<file path="config.mk">
export PLATFORM = ihp-sg13g2
export DESIGN_NAME = seq_oka_mult
export DESIGN_NICKNAME = d
export VERILOG_FILES = /design/src/rtl/seq_oka_mult.sv
export SDC_FILE = /design/constraint.sdc
export NUM_CORES = 1
export LEC_CHECK = 0
export ABC_CLOCK_PERIOD_IN_PS = 1780
export BUFFER_PORTS_ARGS = -buffer_cell sg13g2_buf_4
export CORE_ASPECT_RATIO = 0.9
export CORE_MARGIN = 18
export CORE_UTILIZATION = 56
export CTS_CLUSTER_DIAMETER = 60
export DETAILED_ROUTE_END_ITERATION = 8
export PLACE_DENSITY = 0.85
export SYNTH_ARGS = -nofsm -noshare
export SYNTH_HDL_FRONTEND = slang
export SYNTH_SLANG_ARGS = --single-unit
</file>
<file path="constraint.sdc">
create_clock -name clk -period 1.78 [get_ports clk]
set_clock_uncertainty 0.1 [all_clocks]
set_input_delay 0.089 -clock clk [delete_from_list [all_inputs] [get_ports clk]]
set_output_delay 0.089 -clock clk [all_outputs]
set_load 0.005 [all_outputs]
</file>
<file path="src/rtl/seq_oka_mult.sv">
// Sequential GF(2) multiplier built on a one-level odd/even Karatsuba-Ofman split.
// A single H x H carry-less sub-multiplier is reused over three cycles. It forms
// ae*be, then ao*bo, then (ae^ao)*(be^bo). The final cycle recombines the three
// sub-products into the unreduced 2N-1 bit product.
module seq_oka_mult #(
  parameter int N = 12
) (
  input  logic           clk,
  input  logic           rst,
  input  logic           in_valid,
  output logic           in_ready,
  input  logic [N-1:0]   a,
  input  logic [N-1:0]   b,
  output logic           out_valid,
  input  logic           out_ready,
  output logic [2*N-2:0] y,
  output logic           busy
);

  localparam int H = N / 2;

  // The odd/even split only works for even operand widths, and the
  // zero-extension below needs at least two bits per half.
  generate
    if ((N % 2) != 0 || N < 4) begin : g_bad_width
      $error("seq_oka_mult: N must be even and at least 4");
    end
  endgenerate

  typedef enum logic [2:0] {IDLE, MUL1, MUL2, MUL3, DONE} state_t;

  state_t           state, next_state;
  logic [N-1:0]     a_reg, b_reg;
  logic [H-1:0]     ae, ao, be, bo;
  logic [H-1:0]     mul_x, mul_y;
  logic [N-2:0]     mul_y_ext, mul_p;
  logic [N-2:0]     p1_reg, p2_reg, mid;
  logic [2*N-2:0]   y_reg, recomb;
  logic             accept;

  assign in_ready  = (state == IDLE);
  assign out_valid = (state == DONE);
  assign busy      = (state != IDLE);
  assign y         = y_reg;
  assign accept    = in_valid & in_ready;

  // Split the captured operands into even-index and odd-index halves.
  always_comb begin
    ae = '0;
    ao = '0;
    be = '0;
    bo = '0;
    for (int j = 0; j < H; j++) begin
      ae[j] = a_reg[2*j];
      ao[j] = a_reg[2*j+1];
      be[j] = b_reg[2*j];
      bo[j] = b_reg[2*j+1];
    end
  end

  // Steer the shared sub-multiplier inputs according to the current step.
  always_comb begin
    mul_x = ae ^ ao;
    mul_y = be ^ bo;
    case (state)
      MUL1: begin
        mul_x = ae;
        mul_y = be;
      end
      MUL2: begin
        mul_x = ao;
        mul_y = bo;
      end
      default: begin
      end
    endcase
  end

  // The one shared H x H carry-less multiplier (shift and XOR).
  always_comb begin
    mul_y_ext = {{(N-1-H){1'b0}}, mul_y};
    mul_p     = '0;
    for (int i = 0; i < H; i++) begin
      if (mul_x[i]) begin
        mul_p = mul_p ^ (mul_y_ext << i);
      end
    end
  end

  // Interleave P1, the middle term and P2 back into the full-width product.
  // In MUL3 the multiplier output is P3.
  always_comb begin
    mid    = p1_reg ^ p2_reg ^ mul_p;
    recomb = '0;
    for (int i = 0; i < N-1; i++) begin
      recomb[2*i]   = recomb[2*i]   ^ p1_reg[i];
      recomb[2*i+1] = recomb[2*i+1] ^ mid[i];
      recomb[2*i+2] = recomb[2*i+2] ^ p2_reg[i];
    end
  end

  // State register.
  always_ff @(posedge clk or posedge rst) begin
    if (rst) begin
      state <= IDLE;
    end else begin
      state <= next_state;
    end
  end

  // Next-state logic: three multiply steps, then wait in DONE for the consumer.
  always_comb begin
    next_state = state;
    case (state)
      IDLE:    if (accept) next_state = MUL1;
      MUL1:    next_state = MUL2;
      MUL2:    next_state = MUL3;
      MUL3:    next_state = DONE;
      DONE:    if (out_ready) next_state = IDLE;
      default: next_state = IDLE;
    endcase
  end

  // Datapath registers. Operands are captured only on accept and are held
  // until the next accept. y keeps its value after the handshake.
  always_ff @(posedge clk or posedge rst) begin
    if (rst) begin
      a_reg  <= '0;
      b_reg  <= '0;
      p1_reg <= '0;
      p2_reg <= '0;
      y_reg  <= '0;
    end else begin
      case (state)
        IDLE: begin
          if (accept) begin
            a_reg <= a;
            b_reg <= b;
          end
        end
        MUL1:    p1_reg <= mul_p;
        MUL2:    p2_reg <= mul_p;
        MUL3:    y_reg  <= recomb;
        default: begin
        end
      endcase
    end
  end

endmodule
</file>
==> impl_metrics.yaml <==
detailed_routing:
  avgRoutedWirePerCell_microns: 24.6
  drtIter0Drc: 354
  wl_microns: 16800
  vias: 4211
  dr.pass1.iters: 5
  route.detailed.drc: 0
  ant_nets: 0
  viasPerCell: 6.18
floorplan:
  start_util_pct: 57.0
  die_area_sq_um: 24800
  die_x_microns: 164
  num_rows: 30
  nWellTaps: 0
  core-area_sq_um: 14500
  fp.dieH_microns: 151
  num_io_pins: 54
worst_setup_path:
  worst_path_max_delay_cell: "dfrbpq_2"
  cp-end-kind: "flip-flop"
  reg2reg_depth: 10
  crit_type: "flip-flop to flip-flop"
  crit_buf_inv: 2
  crit_required_ns: 1.90
  arrival_ns: 1.90
  cp_num_cells: 10
  start_kind: "flip-flop"
  crit_fanout: 7
  crit_chain: "or2_1, buf_8, o21ai_1, o21ai_1, a221oi_1, xor2_1, xnor2_1, xnor2_1, buf_1, mux2_1"
  critPathMaxStageDelay_ns: 0.21
  cp_top_family: "XOR/XNOR gates"
status:
  status: "finished, violations left"
  violations: "fanout limit, setup timing"
timing:
  hold_viol: 0
  grt_setup_unrepaired: "yes"
  period_share_pct: 100
  fmax_mhz: 560
  setup_slack_ns: -0.00432
  whs_ns: 0.0328
  setup_viol: 1
  drv_fanout: 1
  maxSlewViolCount: 0
  relSlewSlack_pct: 90.1
  post-route-min-period_ns: 1.78
  tightest_slew_ns: 0.248
grt:
  grt_max_degree: 17
  grt_pass1_wl_microns: 26600
  antenna_found_initial: 0
  overflow: 0
  grt_pass1_vias: 4202
  grt_usage_pct: 9.45
synthesis:
  syn_avg_cell_area_sq_um: 16.3
  syn_nets: 535
  synth.distinct_cells: 27
  yosys_warnings: 1
  synth_seq_cells: 72
  ys_seq_area_share_pct: 42.8
  postSynthCellCount: 507
  mappedNetlistArea_sq_um: 8250
cells_and_area:
  nets: 703
  diodes: 0
  final_cell_mix: "89 x o21ai_1, 80 x buf_1, 69 x dfrbpq_1"
  drive_gt1_share_pct: 17.3
  final_common_cell: "o21ai_1"
  syn_to_final_growth_pct: 26.7
  largest_register_ffs: 23
placed_design:
  gp_congestion: 0.540
  dp_hpwl_microns: 12600
  numPortBuffers: 53
clock_network:
  htreeDepth: 4
  clock_path_buffers: 2
  clk_latency_ns: 0.35
  clkTransAtPathRegs_ns: 0.03
  cts-buffers-inserted: 17
  cts_tree: "done"
  clkSinkCount: 72
  clockRootBuffer: "buf_4"
job:
  drv_cap: 0
min_path:
  hp-class: "primary input to async pin"
[area by class of cell]
cell class	instances	area, sq um
clock buffers	17	392
fillers	631	4020
flip-flops and latches	72	3530
multi-input cells	370	4190
inverters	18	99.8
repair buffers	196	2200
clock inverters	8	43.5
[Yosys cell counts, drive strengths merged]
master / number / share of area [%]
and4: 5 / 0.88
a21o: 3 / 0.46
mux2: 42 / 9.2
a22oi: 8 / 1.1
nor2b: 6 / 0.66
nor2: 18 / 1.6
inv: 18 / 1.2
buf: 47 / 5.6
a21oi: 10 / 1.1
nor4: 2 / 0.26
dfrbpq: 72 / 43
nor3: 6 / 0.66
a221oi: 10 / 1.8
o21ai: 89 / 9.8
nand4: 7 / 0.92
and3: 4 / 0.62
or2: 8 / 0.88
nand2b: 5 / 0.55
and2: 10 / 1.1
nand2: 52 / 4.6
nand3: 10 / 1.1
xor2: 20 / 3.5
xnor2: 55 / 9.7
[per-stage QoR]
stage	setup slack (ns)	TNS (ns)	area, sq um	cells	utilization (%)
after floorplan	0.129	0	8250	507	-
after global placement	0.0553	0	9370	613	64.7
after detailed placement	0.00489	0	9370	613	64.7
after CTS	0.0114	0	10200	664	70.7
after global routing	-0.152	-1.55	10500	681	72.2
final	-0.00432	-0.00432	10500	681	72.2
[repair_timing]
item / in CTS / in global routing
endpoints found under the hold margin: 26 / 0
hold buffers: 26 / 0
setup endpoints to repair: 3 / 23
setup buffers: 0 / 17
gates resized for setup: 1 / 25
pin swaps: 1 / 29
[cells by family after synthesis]
family | after synthesis | share of synthesized area (%)
AND/OR/NAND/NOR | 133 | 13.8
AO/OA/AOI/OAI | 120 | 14.2
XOR/XNOR | 75 | 13.2
flip-flops | 72 | 42.8
buffers and inverters | 65 | 6.80
multiplexers | 42 | 9.24
[worst min-delay path, cell delays in order]
cell and delay (ns):
buf_4 0.06, inv_1 0.05, buf_2 0.15
[final timing paths]
check | from | end | slack (ns)
hold reg to reg | y[17] | y[17] | 0.19
min in group clk | y[17] | y[17] | 0.19
setup reg to reg | state[0] | p1_reg[5] | -0.004
setup / recovery | state[0] | p1_reg[5] | -0.004
hold / removal | rst | a_reg[5] | 0.03
max in group asynchronous | rst | y[21] | 1.08
[metal layers]
layer	part of all wire [%]	global-route usage, %	wire length, microns	up-vias
Metal1	-	-	-	2124
Metal2	51	24.5	8540	1879
Metal3	42	14.4	7080	201
Metal4	6.6	0.227	1100	7
Metal5	0.36	0	60	-
Power is left out: the tool's default activity adds up to more than one toggle a clock period on the data nets, which glitch-free logic cannot reach.
